**config.mk**
```make
export PLATFORM = asap7
export DESIGN_NAME = rps_guide_parser
export DESIGN_NICKNAME = d
export VERILOG_FILES = /design/src/rtl/rps_guide_parser.sv
export SDC_FILE = /design/constraint.sdc
export NUM_CORES = 1
export LEC_CHECK = 0
export ABC_AREA = 0
export BUFFER_PORTS_ARGS = -buffer_cell BUFx2_ASAP7_75t_R
export CAP_MARGIN = 20
export CORE_ASPECT_RATIO = 0.7
export CORE_MARGIN = 1.5
export CORE_UTILIZATION = 30
export CORNER = TC
export DETAILED_ROUTE_END_ITERATION = 7
export HOLD_SLACK_MARGIN = 5.0
export PLACE_DENSITY = 0.54
export SKIP_CTS_REPAIR_TIMING = 1
export SYNTH_ARGS = -nofsm -noshare
export SYNTH_HDL_FRONTEND = slang
export SYNTH_SLANG_ARGS = --single-unit
```
**constraint.sdc**
```tcl
# times in ps, capacitances in fF
create_clock -name clk -period 520 [get_ports clk]
set_input_delay 78 -clock clk [delete_from_list [all_inputs] [get_ports clk]]
set_output_delay 78 -clock clk [all_outputs]
set_load 0.5 [all_outputs]
```
**src/rtl/rps_guide_parser.sv**
```systemverilog
// rtl/rps_guide_parser.sv - ASCII strategy-guide parser driving moves and a play strobe into the RPS scorer
// Optional CR-LF line endings are enabled with RPS_PARSER_CRLF_EN.
module rps_guide_parser #(
    parameter int CNT_W = 16
) (
    input  logic             clk,
    input  logic             rst,
    input  logic [7:0]       byte_in,
    input  logic             byte_valid,
    output logic             byte_ready,
    output logic [1:0]       player1_move,
    output logic [1:0]       player2_raw,
    output logic             play,
    output logic [CNT_W-1:0] round_count,
    output logic             parse_error,
    output logic             done
);
    localparam logic [7:0] CH_LF  = 8'h0A;
    localparam logic [7:0] CH_EOT = 8'h04;
    localparam logic [7:0] CH_SP  = 8'h20;
    localparam logic [7:0] CH_A   = 8'h41;
    localparam logic [7:0] CH_B   = 8'h42;
    localparam logic [7:0] CH_C   = 8'h43;
    localparam logic [7:0] CH_X   = 8'h58;
    localparam logic [7:0] CH_Y   = 8'h59;
    localparam logic [7:0] CH_Z   = 8'h5A;
`ifdef RPS_PARSER_CRLF_EN
    localparam logic [7:0] CH_CR  = 8'h0D;
`endif

    typedef enum logic [3:0] {
        S_P1, S_SP, S_P2, S_EOL, S_SETUP, S_PLAY, S_ERR, S_DONE, S_CR
    } state_t;

    state_t     state;
    logic [1:0] p1;
    logic [1:0] p2;
    logic       last;
    logic       accept;

    assign accept = byte_valid & byte_ready;

    always_ff @(posedge clk) begin
        if (rst) begin
            state        <= S_P1;
            p1           <= 2'b00;
            p2           <= 2'b00;
            last         <= 1'b0;
            player1_move <= 2'b00;
            player2_raw  <= 2'b00;
            play         <= 1'b0;
            round_count  <= '0;
            parse_error  <= 1'b0;
            done         <= 1'b0;
            byte_ready   <= 1'b1;
        end else begin
            play <= 1'b0;
            case (state)
                S_P1: if (accept) begin
                    case (byte_in)
                        CH_A: begin p1 <= 2'b01; state <= S_SP; end
                        CH_B: begin p1 <= 2'b10; state <= S_SP; end
                        CH_C: begin p1 <= 2'b11; state <= S_SP; end
                        CH_LF: state <= S_P1;
`ifdef RPS_PARSER_CRLF_EN
                        CH_CR: state <= S_P1;
`endif
                        CH_EOT: begin
                            state      <= S_DONE;
                            done       <= 1'b1;
                            byte_ready <= 1'b0;
                        end
                        default: begin state <= S_ERR; parse_error <= 1'b1; end
                    endcase
                end
                S_SP: if (accept) begin
                    if (byte_in == CH_SP) begin
                        state <= S_P2;
                    end else begin
                        state       <= S_ERR;
                        parse_error <= 1'b1;
                    end
                end
                S_P2: if (accept) begin
                    case (byte_in)
                        CH_X: begin p2 <= 2'b01; state <= S_EOL; end
                        CH_Y: begin p2 <= 2'b10; state <= S_EOL; end
                        CH_Z: begin p2 <= 2'b11; state <= S_EOL; end
                        default: begin state <= S_ERR; parse_error <= 1'b1; end
                    endcase
                end
                // Moves are published here so they lead the play strobe by one cycle.
                S_EOL: if (accept) begin
                    case (byte_in)
                        CH_LF, CH_EOT: begin
                            state        <= S_SETUP;
                            player1_move <= p1;
                            player2_raw  <= p2;
                            byte_ready   <= 1'b0;
                            last         <= (byte_in == CH_EOT);
                        end
`ifdef RPS_PARSER_CRLF_EN
                        CH_CR: state <= S_CR;
`endif
                        default: begin state <= S_ERR; parse_error <= 1'b1; end
                    endcase
                end
`ifdef RPS_PARSER_CRLF_EN
                S_CR: if (accept) begin
                    if (byte_in == CH_LF) begin
                        state        <= S_SETUP;
                        player1_move <= p1;
                        player2_raw  <= p2;
                        byte_ready   <= 1'b0;
                        last         <= 1'b0;
                    end else begin
                        state       <= S_ERR;
                        parse_error <= 1'b1;
                    end
                end
`endif
                S_SETUP: begin
                    state <= S_PLAY;
                    play  <= 1'b1;
                end
                S_PLAY: begin
                    if (round_count != '1)
                        round_count <= round_count + CNT_W'(1);
                    if (last) begin
                        state <= S_DONE;
                        done  <= 1'b1;
                    end else begin
                        state      <= S_P1;
                        byte_ready <= 1'b1;
                    end
                end
                S_ERR, S_DONE: begin
                end
                default: begin
                    state       <= S_ERR;
                    parse_error <= 1'b1;
                    byte_ready  <= 1'b1;
                end
            endcase
        end
    end
endmodule

```
**asap7_excerpts/config.mk**
```make
# From asap7/config.mk (excerpt)
# A value set with ?= is a default, which the design's own settings replace.
export DONT_USE_CELLS          = *x1p*_ASAP7* *xp*_ASAP7*
export DONT_USE_CELLS          += SDF* ICG*
export IO_PLACER_H             ?= M4
export IO_PLACER_V             ?= M5
export PLACE_DENSITY ?= 0.60
export MIN_ROUTING_LAYER       ?= M2
export MIN_CLK_ROUTING_LAYER   ?= M4
export MAX_ROUTING_LAYER       ?= M7
```
**asap7_excerpts/tech.lef**
```lef
# From asap7/lef/asap7_tech_1x_201209.lef (excerpt)
LAYER M1
  TYPE ROUTING ;
  DIRECTION VERTICAL ;
  PITCH 0.036 ;
  WIDTH 0.018 ;
END M1
LAYER M2
  TYPE ROUTING ;
  DIRECTION HORIZONTAL ;
  WIDTH 0.018 ;
  PITCH 0.045 0.036 ;
END M2
LAYER M3
  TYPE ROUTING ;
  DIRECTION VERTICAL ;
  PITCH 0.036 ;
  WIDTH 0.018 ;
END M3
LAYER M4
  TYPE ROUTING ;
  DIRECTION HORIZONTAL ;
  PITCH 0.048 ;
  WIDTH 0.024 ;
END M4
LAYER M5
  TYPE ROUTING ;
  DIRECTION VERTICAL ;
  PITCH 0.048 ;
  WIDTH 0.024 ;
END M5
LAYER M6
  TYPE ROUTING ;
  DIRECTION HORIZONTAL ;
  PITCH 0.064 ;
  WIDTH 0.032 ;
END M6
LAYER M7
  TYPE ROUTING ;
  DIRECTION VERTICAL ;
  PITCH 0.064 ;
  WIDTH 0.032 ;
  TYPE ROUTING ;
  DIRECTION VERTICAL ;
END M7
# From asap7/lef/asap7sc7p5t_28_R_1x_220121a.lef (excerpt)
SITE asap7sc7p5t
  CLASS CORE ;
  SIZE 0.054 BY 0.270 ;
END asap7sc7p5t
```
**asap7_excerpts/setRC.tcl**
```tcl
# From asap7/setRC.tcl (excerpt)
# kohm/um and fF/um, for estimates until the routed wires are extracted.
set_layer_rc -layer M2 -resistance 4.62311E-02 -capacitance 1.84542E-01
set_layer_rc -layer M3 -resistance 3.63251E-02 -capacitance 1.53955E-01
set_layer_rc -layer M4 -resistance 2.03083E-02 -capacitance 1.89434E-01
set_layer_rc -layer M5 -resistance 1.93005E-02 -capacitance 1.71593E-01
set_layer_rc -layer M6 -resistance 1.18619E-02 -capacitance 1.76146E-01
set_layer_rc -layer M7 -resistance 1.25311E-02 -capacitance 1.47030E-01
set_wire_rc -signal -resistance 3.23151E-02 -capacitance 1.73323E-01
set_wire_rc -clock -resistance 5.13971E-02 -capacitance 1.44549E-01
```
**asap7_excerpts/cells.lib**
```liberty
/* An excerpt, not the whole library; the values are those that the flow read. It holds, for a
   selection of cell families, the type with the most total area after synthesis of the first run.
   Some cells of the worst setup path after layout of the first run are included. Some of that
   path's arcs have their delay table, with only the index points near the path's slews and loads.
   All files have the units and conditions of the first. Everything else is left out. */
/* asap7/lib/NLDM/asap7sc7p5t_INVBUF_RVT_TT_nldm_220122.lib.gz */
library (asap7sc7p5t_INVBUF_RVT_TT_nldm_211120) {
  delay_model : table_lookup;
  capacitive_load_unit (1,ff);
  leakage_power_unit : "1pW";
  time_unit : "1ps";
  voltage_unit : "1V";
  nom_temperature : 25;
  nom_voltage : 0.7;
  operating_conditions (PVT_0P7V_25C) {
    process : 1;
    temperature : 25;
    voltage : 0.7;
  }
  lu_table_template (delay_template_7x7_x1) {
    variable_1 : input_net_transition;
    variable_2 : total_output_net_capacitance;
  }
  cell (INVx1_ASAP7_75t_R) {
    area : 0.04374;
    leakage_power () {
      value : 51.1588;
    }
    pin (Y) {
      direction : output;
      function : "!A";
      timing () {
        related_pin : "A";
        timing_sense : negative_unate;
        timing_type : combinational;
        cell_fall (delay_template_7x7_x1) {
          index_1 ("80, 160");
          index_2 ("2.88, 5.76");
          values ( \
            "33.1966, 47.1425", \
            "44.3655, 63.7283" \
          );
        }
      }
    }
    pin (A) {
      direction : input;
      capacitance : 0.619928;
    }
  }
}
/* asap7/lib/NLDM/asap7sc7p5t_SEQ_RVT_TT_nldm_220123.lib */
library (asap7sc7p5t_SEQ_RVT_TT_nldm_220123) {
  lu_table_template (delay_template_7x7) {
    variable_1 : input_net_transition;
    variable_2 : total_output_net_capacitance;
  }
  cell (DFFHQNx1_ASAP7_75t_R) {
    area : 0.2916;
    leakage_power () {
      value : 229.737;
    }
    pin (QN) {
      direction : output;
      function : "IQN";
      timing () {
        related_pin : "CLK";
        timing_sense : non_unate;
        timing_type : rising_edge;
        cell_rise (delay_template_7x7) {
          index_1 ("20, 40");
          index_2 ("5.76, 11.52");
          values ( \
            "77.9935, 101.628", \
            "83.3979, 107.046" \
          );
        }
      }
    }
    pin (CLK) {
      direction : input;
      capacitance : 0.474736;
    }
    pin (D) {
      direction : input;
      capacitance : 0.558822;
    }
    ff (IQN,IQNN) {
      clocked_on : "CLK";
      next_state : "!D";
    }
  }
}
/* asap7/lib/NLDM/asap7sc7p5t_SIMPLE_RVT_TT_nldm_211120.lib.gz */
library (asap7sc7p5t_SIMPLE_RVT_TT_nldm_211120) {
  lu_table_template (delay_template_7x7_x1) {
    variable_1 : input_net_transition;
    variable_2 : total_output_net_capacitance;
  }
  cell (AND2x2_ASAP7_75t_R) {
    area : 0.08748;
    leakage_power () {
      value : 149.786;
    }
    pin (Y) {
      direction : output;
      function : "(A * B)";
    }
    pin (A) {
      direction : input;
      capacitance : 0.483326;
    }
    pin (B) {
      direction : input;
      capacitance : 0.526322;
    }
  }
  cell (AND3x2_ASAP7_75t_R) {
    area : 0.10206;
    pin (Y) {
      direction : output;
      function : "(A * B * C)";
      timing () {
        related_pin : "C";
        timing_sense : positive_unate;
        timing_type : combinational;
        cell_rise (delay_template_7x7_x1) {
          index_1 ("10, 20");
          index_2 ("1.44, 2.88");
          values ( \
            "29.4697, 33.7003", \
            "31.2282, 35.4503" \
          );
        }
      }
    }
    pin (A) {
      direction : input;
      capacitance : 0.590458;
    }
    pin (B) {
      direction : input;
      capacitance : 0.550805;
    }
    pin (C) {
      direction : input;
      capacitance : 0.584114;
    }
  }
  cell (NAND2x1_ASAP7_75t_R) {
    area : 0.08748;
    pin (Y) {
      direction : output;
      function : "(!A) + (!B)";
      timing () {
        related_pin : "B";
        timing_sense : negative_unate;
        timing_type : combinational;
        cell_rise (delay_template_7x7_x1) {
          index_1 ("10, 20, 40");
          index_2 ("0.72, 1.44");
          values ( \
            "10.162, 13.1686", \
            "13.3084, 16.7799", \
            "17.7759, 22.5123" \
          );
        }
      }
    }
    pin (A) {
      direction : input;
      capacitance : 0.990183;
    }
    pin (B) {
      direction : input;
      capacitance : 0.990331;
    }
  }
  cell (OR5x1_ASAP7_75t_R) {
    area : 0.11664;
    pin (Y) {
      direction : output;
      function : "(A) + (B) + (C) + (D) + (E)";
      timing () {
        related_pin : "C";
        timing_sense : positive_unate;
        timing_type : combinational;
        cell_fall (delay_template_7x7_x1) {
          index_1 ("20, 40, 80, 160");
          index_2 ("1.44, 2.88, 5.76");
          values ( \
            "50.6988, 57.9767, 69.8347", \
            "54.5835, 61.8386, 73.7033", \
            "61.1034, 68.5777, 80.5696", \
            "70.776, 78.4537, 90.8087" \
          );
        }
      }
      timing () {
        related_pin : "E";
        timing_sense : positive_unate;
        timing_type : combinational;
        cell_fall (delay_template_7x7_x1) {
          index_1 ("20, 40, 80");
          index_2 ("1.44, 2.88, 5.76");
          values ( \
            "52.9409, 60.2208, 72.0801", \
            "56.1852, 63.4548, 75.3126", \
            "61.1164, 68.4875, 80.4544" \
          );
        }
      }
    }
    pin (A) {
      direction : input;
      capacitance : 0.516661;
    }
    pin (B) {
      direction : input;
      capacitance : 0.469667;
    }
    pin (C) {
      direction : input;
      capacitance : 0.468006;
    }
    pin (D) {
      direction : input;
      capacitance : 0.468636;
    }
    pin (E) {
      direction : input;
      capacitance : 0.505944;
    }
  }
}
```
* Word-level counts from Yosys, hierarchy flattened
Index checks and enable logic that the tools add are counted.
** Operators by class
- $add $sub $neg :: 1
- Eq/ne operators :: 29
- Multiplexer cells :: 32
- Bitwise logic cells :: 4
- Reduce and logical (&&, ||, !) cells :: 19
** Operators by type and width (count)
- 8-bit by 7-bit == test with 1-bit output, second input constant :: 6
- 4-bit one-hot mux with 7 select lines :: 1
- 2-bit inequality test, second input constant :: 12
- 1-bit 2-to-1 mux :: 17
- 16-bit by 1-bit adder with 16-bit output, second input constant :: 1
- 4-bit by 3-bit == test with 1-bit output, second input constant :: 4
- 4-bit 2-to-1 mux :: 4
- 16-bit inequality test, second input constant :: 1
- 2-bit one-hot mux with 3 select lines :: 2
- 5-bit OR reduction :: 2
- 3-bit 2-to-1 mux :: 3
- 3-bit one-hot mux with 3 select lines :: 1
- 3-bit AND reduction :: 3
- 9-bit AND reduction :: 1
- 4-bit by 2-bit == test with 1-bit output, second input constant :: 2
- 8-bit by 3-bit == test with 1-bit output, second input constant :: 1
- 8-bit by 4-bit == test with 1-bit output, second input constant :: 1
- 8-bit by 6-bit == test with 1-bit output, second input constant :: 1
- 6-bit AND reduction :: 1
- 3-bit nonzero test :: 2
- 3-bit OR reduction :: 2
- 1-bit one-hot mux with 5 select lines :: 1
- 5-bit AND reduction :: 1
- 4-bit by 1-bit == test with 1-bit output, second input constant :: 1
- 11 further kinds :: 14
** Word-level totals
- Register bits after elaboration :: 33
- Input bits :: 11
- Word-level logic and storage cells :: 96

* Depth between registers and ports, before layout
Gate-level depths: netlist of the first run.
- Depth in word-level cells :: 5
- Gate-level depth with buffers :: 7
- Mapped depth without buffers :: 5

* Worst setup path before layout of the first run
No wires, ideal clock.
- Kind :: input-to-reg
- From :: in byte_in[0]
- To :: reg player1_move[0]
- Setup time :: 20.1 ps
- Arrival :: 285.7 ps
- Data required time :: 499.9 ps
- Path slack :: 214.1 ps
- Cell stages on the path :: 7
- Path through :: BUFx6f > OR4x1 > OR5x2 > AO21x1 > BUFx6f > NAND2x1 > OA211x2
** Between the ends
- Cells in the longest elaborated chain, start to end :: 3
** RTL lines
- start: declaration :: line 8 : input logic [7:0] byte_in,
- 8-bit by 3-bit == test with 1-bit output or 8-bit by 4-bit == test with 1-bit output (tied branches) :: line 94 : case (byte_in)
- 2-bit OR reduction * :: line 94
- 3-bit AND reduction (no source line) *
- end signal: assignment :: line 97 : player1_move <= p1;
- end: declaration :: line 11 : output logic [1:0] player1_move,
Every way passes the cells marked *; elsewhere a longest branch is shown, timed or not.
A chain may end at the register's enable or synchronous reset.

* Worst setup path after layout of the first run
- From :: reg state[1]
- To :: reg round_count[14]
** Between the ends
- Cells in the longest elaborated chain, start to end :: 2
** RTL lines
- start: declaration :: line 35 : state_t state;
- start signal: assignment :: line 45 : state <= S_P1;
- start signal: assignment :: line 61 : CH_A: begin p1 <= 2'b01; state <= S_SP; end
- start signal: assignment :: line 62 : CH_B: begin p1 <= 2'b10; state <= S_SP; end
- 4-bit by 3-bit == test with 1-bit output :: line 58 : case (state)
- 2-bit AND reduction (no source line)
- end signal: assignment :: line 128 : round_count <= round_count + CNT_W'(1);
- end: declaration :: line 14 : output logic [CNT_W-1:0] round_count,
Every way passes these cells.

* Use of the excerpt's cells after synthesis of the first run
** Cells by type
- DFFHQNx1 :: count 32, total area 9.331 um2
- INVx1 :: count 43, total area 1.881 um2
- AND2x2 :: count 17, total area 1.487 um2
- NAND2x1 :: count 17, total area 1.487 um2
- OR5x1 :: count 3, total area 0.350 um2
- AND3x2 :: count 1, total area 0.102 um2
- other types (27) :: count 112, total area 12.276 um2
- all cells :: count 225, total area 26.915 um2

* Worst setup path after layout of the first run, arc by arc
With extracted wires. A load is pins plus wire; the timer also models wire resistance, so a delay can differ from the table's value at that load.
** Start of the path
- Kind :: reg-to-reg
- Launch clock arrival :: 54.2 ps
** Arcs
- DFFHQNx1 :: arc CLK -> QN, transitions rise -> rise, wire delay to the input 0.0 ps, input slew 20.8 ps, fanout 15, load 11.15 fF, cell delay 99.8 ps, arrival at the output 154.0 ps
- INVx1 :: arc A -> Y, transitions rise -> fall, wire delay to the input 0.5 ps, input slew 110.4 ps, fanout 5, load 3.65 fF, cell delay 41.6 ps, arrival at the output 196.1 ps
- OR5x1 :: arc C -> Y, transitions fall -> fall, wire delay to the input 0.4 ps, input slew 50.2 ps, fanout 6, load 3.96 fF, cell delay 67.8 ps, arrival at the output 264.3 ps
- OR5x1 :: arc E -> Y, transitions fall -> fall, wire delay to the input 0.4 ps, input slew 41.5 ps, fanout 2, load 1.73 fF, cell delay 57.8 ps, arrival at the output 322.5 ps
- NAND2x1 :: arc B -> Y, transitions fall -> rise, wire delay to the input 0.2 ps, input slew 24.2 ps, fanout 1, load 0.63 fF, cell delay 13.8 ps, arrival at the output 336.4 ps
- AND3x2 :: arc C -> Y, transitions rise -> rise, wire delay to the input 0.0 ps, input slew 18.8 ps, fanout 1, load 0.68 fF, cell delay 28.8 ps, arrival at the output 365.2 ps
** End of the path
- Arrival :: 365.3 ps
- Data required time :: 563.0 ps
- Path slack :: 197.7 ps

==> flow_summary.ini, run 1 <==
[sta]
final_period_minus_worst_setup_slack_ps = 322
slew_violations = 0
max_freq_mhz = 3100
fin_crit_sh_pct = 62.0
worst_pin_slew_ps = 140
clock-skew-final_ps = 2.91
fin_ws_ps = 198
hold_viol_final = 0
fin_tns_setup_ps = 0
slew_headroom_pct = 56.2
setup_viol = 0
rsz0062_at_grt = false

[clocking]
root_buffer = BUFx4
cts_sinks = 32
cts_buffers = 5
clk_pin_slew_worst_paths_ps = 21
h-tree-depth = 2
worstSkewPairLatency_ps = 55
cts_max_path_buffers = 2
cts_tree = built

[critical_path]
r2r_start = state[1]
cp.required_ps = 563
path_common_cell = OR5x1
startpoint_type = flop
cp_data_arrival_time_ps = 365
cp_cell_sequence = INVx1 > OR5x1 > OR5x1 > NAND2x1 > AND3x2
crit_start = state[1]
path_class = reg -> reg
cp_slowest_cell = DFFHQNx1
cpLargestDelayFamily = simple AND/OR/NAND/NOR gates
path_buf_inv = 1
crit_fanout = 15
critPathMaxStageDelay_ps = 100
reg2reg_slack_ps = 198
cp-end-kind = flop

[final_layout]
design_area_um2 = 31.4
syn_to_final_growth_pct = 16.8
fin_util_pct = 36.8
diodes = 0
final_common_cell = INVx1
fin_nets = 269
final_cell_mix = INVx1 (43), BUFx2 (35), DFFHQNx1 (32)
drive_above_1_share_pct = 34.0

[grt]
grt_pass1_vias = 1855
grt.overflow.total = 0
grt_max_degree = 23
grt_pass1_wl_um = 866
grt.total_usage_pct = 4.19

[synthesis]
synth_top_area_share_pct = 34.7
ys_top_cells_by_area = DFFHQNx1 (35%), INVx1 (7.0%), AND2x2 (5.5%)
ys_seq_area_share_pct = 34.7
synthCells = 225
yosys.cell_types.count = 33
post_synth.cell_area_avg_um2 = 0.120
ys_warn_count = 1
synth-seq-cells = 32
synthesis.nets = 236
synth_top_area_cell = DFFHQNx1
syn_area_um2 = 26.9

[route]
dr.pass1.iters = 4
ant_nets = 0
num_vias = 1969
drt_iter0_drc = 25
avgRoutedWirePerCell_um = 1.68
vias_per_cell = 6.25
drt-total-wl_um = 530
drcViolationCount = 0

[floorplan]
pin_count = 35
num_rows = 28
start_util_pct = 31.5
core_um2 = 85.3
die_width_um = 14.3
die_y_um = 10.9
dieArea_um2 = 156

[power_and_ir_drop]
p_leak_nw = 29.0
peakVddDrop_mv = 2.24
power.density_mw_per_mm2 = 7120

[placement]
pre_cts_ws_ps = 185
hpwl_um = 406
portBuffers = 34
postPlaceCellArea_um2 = 30.3
globalplace.congestion = 0.528

[worst_hold_path]
hp-class = reg -> reg
hold_start = parse_error

[outcome]
outcome = complete, no violations

[job]
cap_violations = 0
## kinds of logic after synthesis
kind of cell           Yosys count  synth area share [%]
AO/OA/AOI/OAI                   43                  19.0
XOR/XNOR                         6                  3.63
buffers and inverters           51                  9.70
flip-flops                      32                  34.7
AND/OR/NAND/NOR                 93                  33.0
## per-layer routing
layer / vias up / track usage (%) / share of wire [%] / wire length, um
M1: 830 / - / - / -
M2: 1012 / 10.4 / 46 / 245
M3: 104 / 6.59 / 39 / 205
M4: 23 / 1.91 / 10 / 53
M5: 0 / 1.81 / 4.9 / 26
M6: 0 / 0 / 0 / 0
M7: - / 0 / 0 / 0
## power breakdown
part	internal, mW	switching, mW	total (mW)
Sequential	0.0822	0.0113	0.0935
Clock	0.0418	0.0263	0.0681
Combinational	0.0300	0.0324	0.0623
## worst paths after layout
| path | to | depth (start not counted) |
|---|---|---|
| setup reg to reg | round_count[14] | 5 |
| hold reg to reg | parse_error | 1 |
| setup / recovery | round_count[14] | 5 |
| hold / removal | parse_error | 1 |
## cells in the mapped netlist, drive strengths merged
master and count:
OAI22 1, INV 43, AND3 13, BUF 8
OR4 11, DFFHQN 32, AOI221 1, AOI21 5
XNOR2 6, AO21 9, AOI22 1, OR3 8
OR5 5, AO221 1, NOR2 8, NAND2 17
OA21 2, NAND3 2, AO22 3, OR2 5
AOI211 2, AO33 1, AND5 4, OA211 11
OAI21 6, AND4 1, AND2 18, NOR3 1
## flip-flops by register name, summed over array words and instances, names as in the netlist, 2 cells and up
signal        cells
p2                2
round_count      16
p1                2
player1_move      2
state             3
player2_raw       2
## metrics by stage
step / power (mW) / cells / hold slack [ps]
after floorplan: 0.149 / 225 / 50.6
after global placement: 0.159 / 307 / 52.4
after detailed placement: 0.158 / 307 / 52.9
after CTS: 0.225 / 315 / 53.3
after global routing: 0.231 / 315 / 55.7
final: 0.224 / 315 / 53.3
## layout make-up
type,instances,area (um2)
Clock buffer,8,1.14
Fill cell,452,53.9
Inverter,43,1.88
Multi-Input combinational cell,142,15.0
Sequential cell,32,9.33
Tap cell,56,1.63
Timing Repair Buffer,34,2.48
(Power assumes the default switching activity.)
==> inputs of run 2 (changes only) <==
--- a/config.mk
+++ b/config.mk
@@ -5,7 +5,7 @@
 export SDC_FILE = /design/constraint.sdc
 export NUM_CORES = 1
 export LEC_CHECK = 0
-export ABC_AREA = 0
+export ABC_AREA = 1
 export BUFFER_PORTS_ARGS = -buffer_cell BUFx2_ASAP7_75t_R
 export CAP_MARGIN = 20
 export CORE_ASPECT_RATIO = 0.7
@@ -14,7 +14,7 @@
 export CORNER = TC
 export DETAILED_ROUTE_END_ITERATION = 7
 export HOLD_SLACK_MARGIN = 5.0
-export PLACE_DENSITY = 0.54
+export PLACE_DENSITY = 0.53
 export SKIP_CTS_REPAIR_TIMING = 1
 export SYNTH_ARGS = -nofsm -noshare
 export SYNTH_HDL_FRONTEND = slang
==> constraint.sdc (replaced) <==
# times in ps, capacitances in fF
create_clock -name clk -period 330 [get_ports clk]
set_input_delay 49.5 -clock clk [delete_from_list [all_inputs] [get_ports clk]]
set_output_delay 49.5 -clock clk [all_outputs]
set_load 0.5 [all_outputs]
==> flow_summary.ini, run 2 <==
[worst_hold_path]
hp-class = in -> reg
hold_depth = 3

[sta]
fin_crit_sh_pct = 91.8
setup_viol = 0
worst_pin_slew_ps = 77.1
final_period_minus_worst_setup_slack_ps = 303
slew_headroom_pct = 75.9
max_freq_mhz = 3300
slew_violations = 0
hold_viol_final = 0
clock-skew-final_ps = 2.89
fin_tns_setup_ps = 0
rsz0062_at_grt = false

[synthesis]
synthArstFlopShare_pct = 0
synthCells = 278
synth_top_area_share_pct = 29.2
synthesis.nets = 289
synth-seq-cells = 32
synth_top_area_cell = DFFHQNx1
post_synth.cell_area_avg_um2 = 0.115
ys_warn_count = 1
synthTopCellsByCount = INVx1 (49), NAND2x1 (41), NOR2x1 (35), DFFHQNx1 (32), OAI21x1 (28)
synth_ff_type = DFFHQNx1
synth_most_common_cell = INVx1
syn_area_um2 = 32.0
yosys.cell_types.count = 24
ys_top_cells_by_area = DFFHQNx1 (29%), NAND2x1 (11%), OAI21x1 (10%)
ys_seq_area_share_pct = 29.2

[route]
num_vias = 2107
drt-total-wl_um = 544
ant_nets = 0
drcViolationCount = 0
dr.pass1.iters = 3
vias_per_cell = 5.54
m4_length_um = 37
drt_iter0_drc = 35
dr_wl_m3_um = 215
m2_length_um = 269
avgRoutedWirePerCell_um = 1.43

[clocking]
clk_pin_slew_worst_paths_ps = 22
h-tree-depth = 2
root_buffer = BUFx4
cts_tree = built
cts_sinks = 32
cts_buffers = 5
cts_max_path_buffers = 2
worstSkewPairLatency_ps = 54

[grt]
grt.total_usage_pct = 3.95
top_usage_layer = M2
grt.overflow.total = 0
grt_use_m2_pct = 10.3
grt_pass1_wl_um = 914
grt_max_degree = 18
gr-usage-m4_pct = 1.79
grt_pass1_vias = 1973
grtUsagem3_pct = 6.39

[final_layout]
final_cell_mix = INVx1 (49), NAND2x1 (41), NOR2x1 (35)
syn_to_final_growth_pct = 16.3
final_common_cell = INVx1
diodes = 0
design_area_um2 = 37.2
regMostFlops = round_count
largest_reg_flops = 16
drive_above_1_share_pct = 26.1
top_regs = round_count (16), state (3)
fin_nets = 328

[outcome]
outcome = complete, no violations

[critical_path]
cp.required_ps = 373
critPathMaxStageDelay_ps = 78
cp_slowest_cell = DFFHQNx1
path_common_cell = NOR2x1
cp_cell_sequence = NOR2x2 > NAND2x2 > NOR2x2 > NAND2x2 > OAI21x1 > BUFx3 > NOR2x1 > NOR2x1 > NOR2x1
crit_fanout = 13
cp-end-kind = flop
cp_data_arrival_time_ps = 346
startpoint_type = flop
path_class = reg -> reg
ff2ff_path_depth = 9

[floorplan]
num_rows = 31
dieArea_um2 = 178
die_y_um = 11.6
start_util_pct = 31.0
pin_count = 35
die_width_um = 15.3
core_um2 = 103

[power_and_ir_drop]
p_leak_nw = 32.1
peakVddDrop_mv = 3.13
power.density_mw_per_mm2 = 11300

[job]
cap_violations = 0

[placement]
postPlaceCellArea_um2 = 36.0
portBuffers = 34
globalplace.congestion = 0.507
hpwl_um = 457
-- run 2: routing by layer --
layer | share of wire [%] | vias to the layer above
M1 | - | 942
M2 | 49 | 1074
M3 | 40 | 66
M4 | 6.8 | 25
M5 | 4.0 | 0
M6 | 0 | 0
M7 | 0 | -
-- run 2: path summary, 6_finish.rpt --
kind                                        to  slack (ps)            from
worst max register to register  round_count[8]          27  round_count[0]
worst min register to register  player2_raw[1]          53  player2_raw[1]
worst max-delay path            round_count[8]          27  round_count[0]
worst min-delay path                     p1[0]          25      byte_in[0]
-- run 2: through the flow --
step / std cells / util (%) / power (mW) / hold WS, ps / setup WS, ps
3_5_place_dp: 372 / 34.9 / 0.313 / 53.4 / 25.9
3_3_place_gp: 372 / 34.9 / 0.314 / 52.8 / 30.1
6_report: 380 / 36.1 / 0.421 / 24.7 / 27.1
2_1_floorplan: 278 / - / 0.295 / 51.4 / 52.7
5_1_grt: 380 / 36.1 / 0.438 / 25.2 / 11.1
4_1_cts: 380 / 36.1 / 0.425 / 24.2 / 26.4
-- run 2: logic make-up (layout without fill, tap and decap cells) --
logic type	Yosys count	count (layout)	share of synthesized area, %
AO/OA/AOI/OAI	68	68	24.1
XOR/XNOR	2	2	1.00
buffers and inverters	59	99	9.63
flip-flops	32	32	29.2
AND/OR/NAND/NOR	117	117	36.0
-- run 2: layout make-up --
type	instances	area [um2]
Tap cell	62	1.81
Multi-Input combinational cell	187	19.6
Timing Repair Buffer	39	2.92
Inverter	52	2.35
Fill cell	503	65.9
Sequential cell	32	9.33
Clock buffer	7	1.15
Clock inverter	1	0.0729
-- run 2: worst max-delay path, delay by kind of cell, from the launching register on --
family | cells | cell delay (ps)
and+or+nand+nor | 7 | 154
DFF | 1 | 78
buffers and inverters | 1 | 37
AOI/OAI and AO/OA | 1 | 19
-- run 2: power by group --
group | switching [mW] | internal [mW] | leakage [nW]
Clock | 0.0424 | 0.0713 | 1.70
Sequential | 0.0113 | 0.132 | 7.04
Combinational | 0.103 | 0.0608 | 23.3
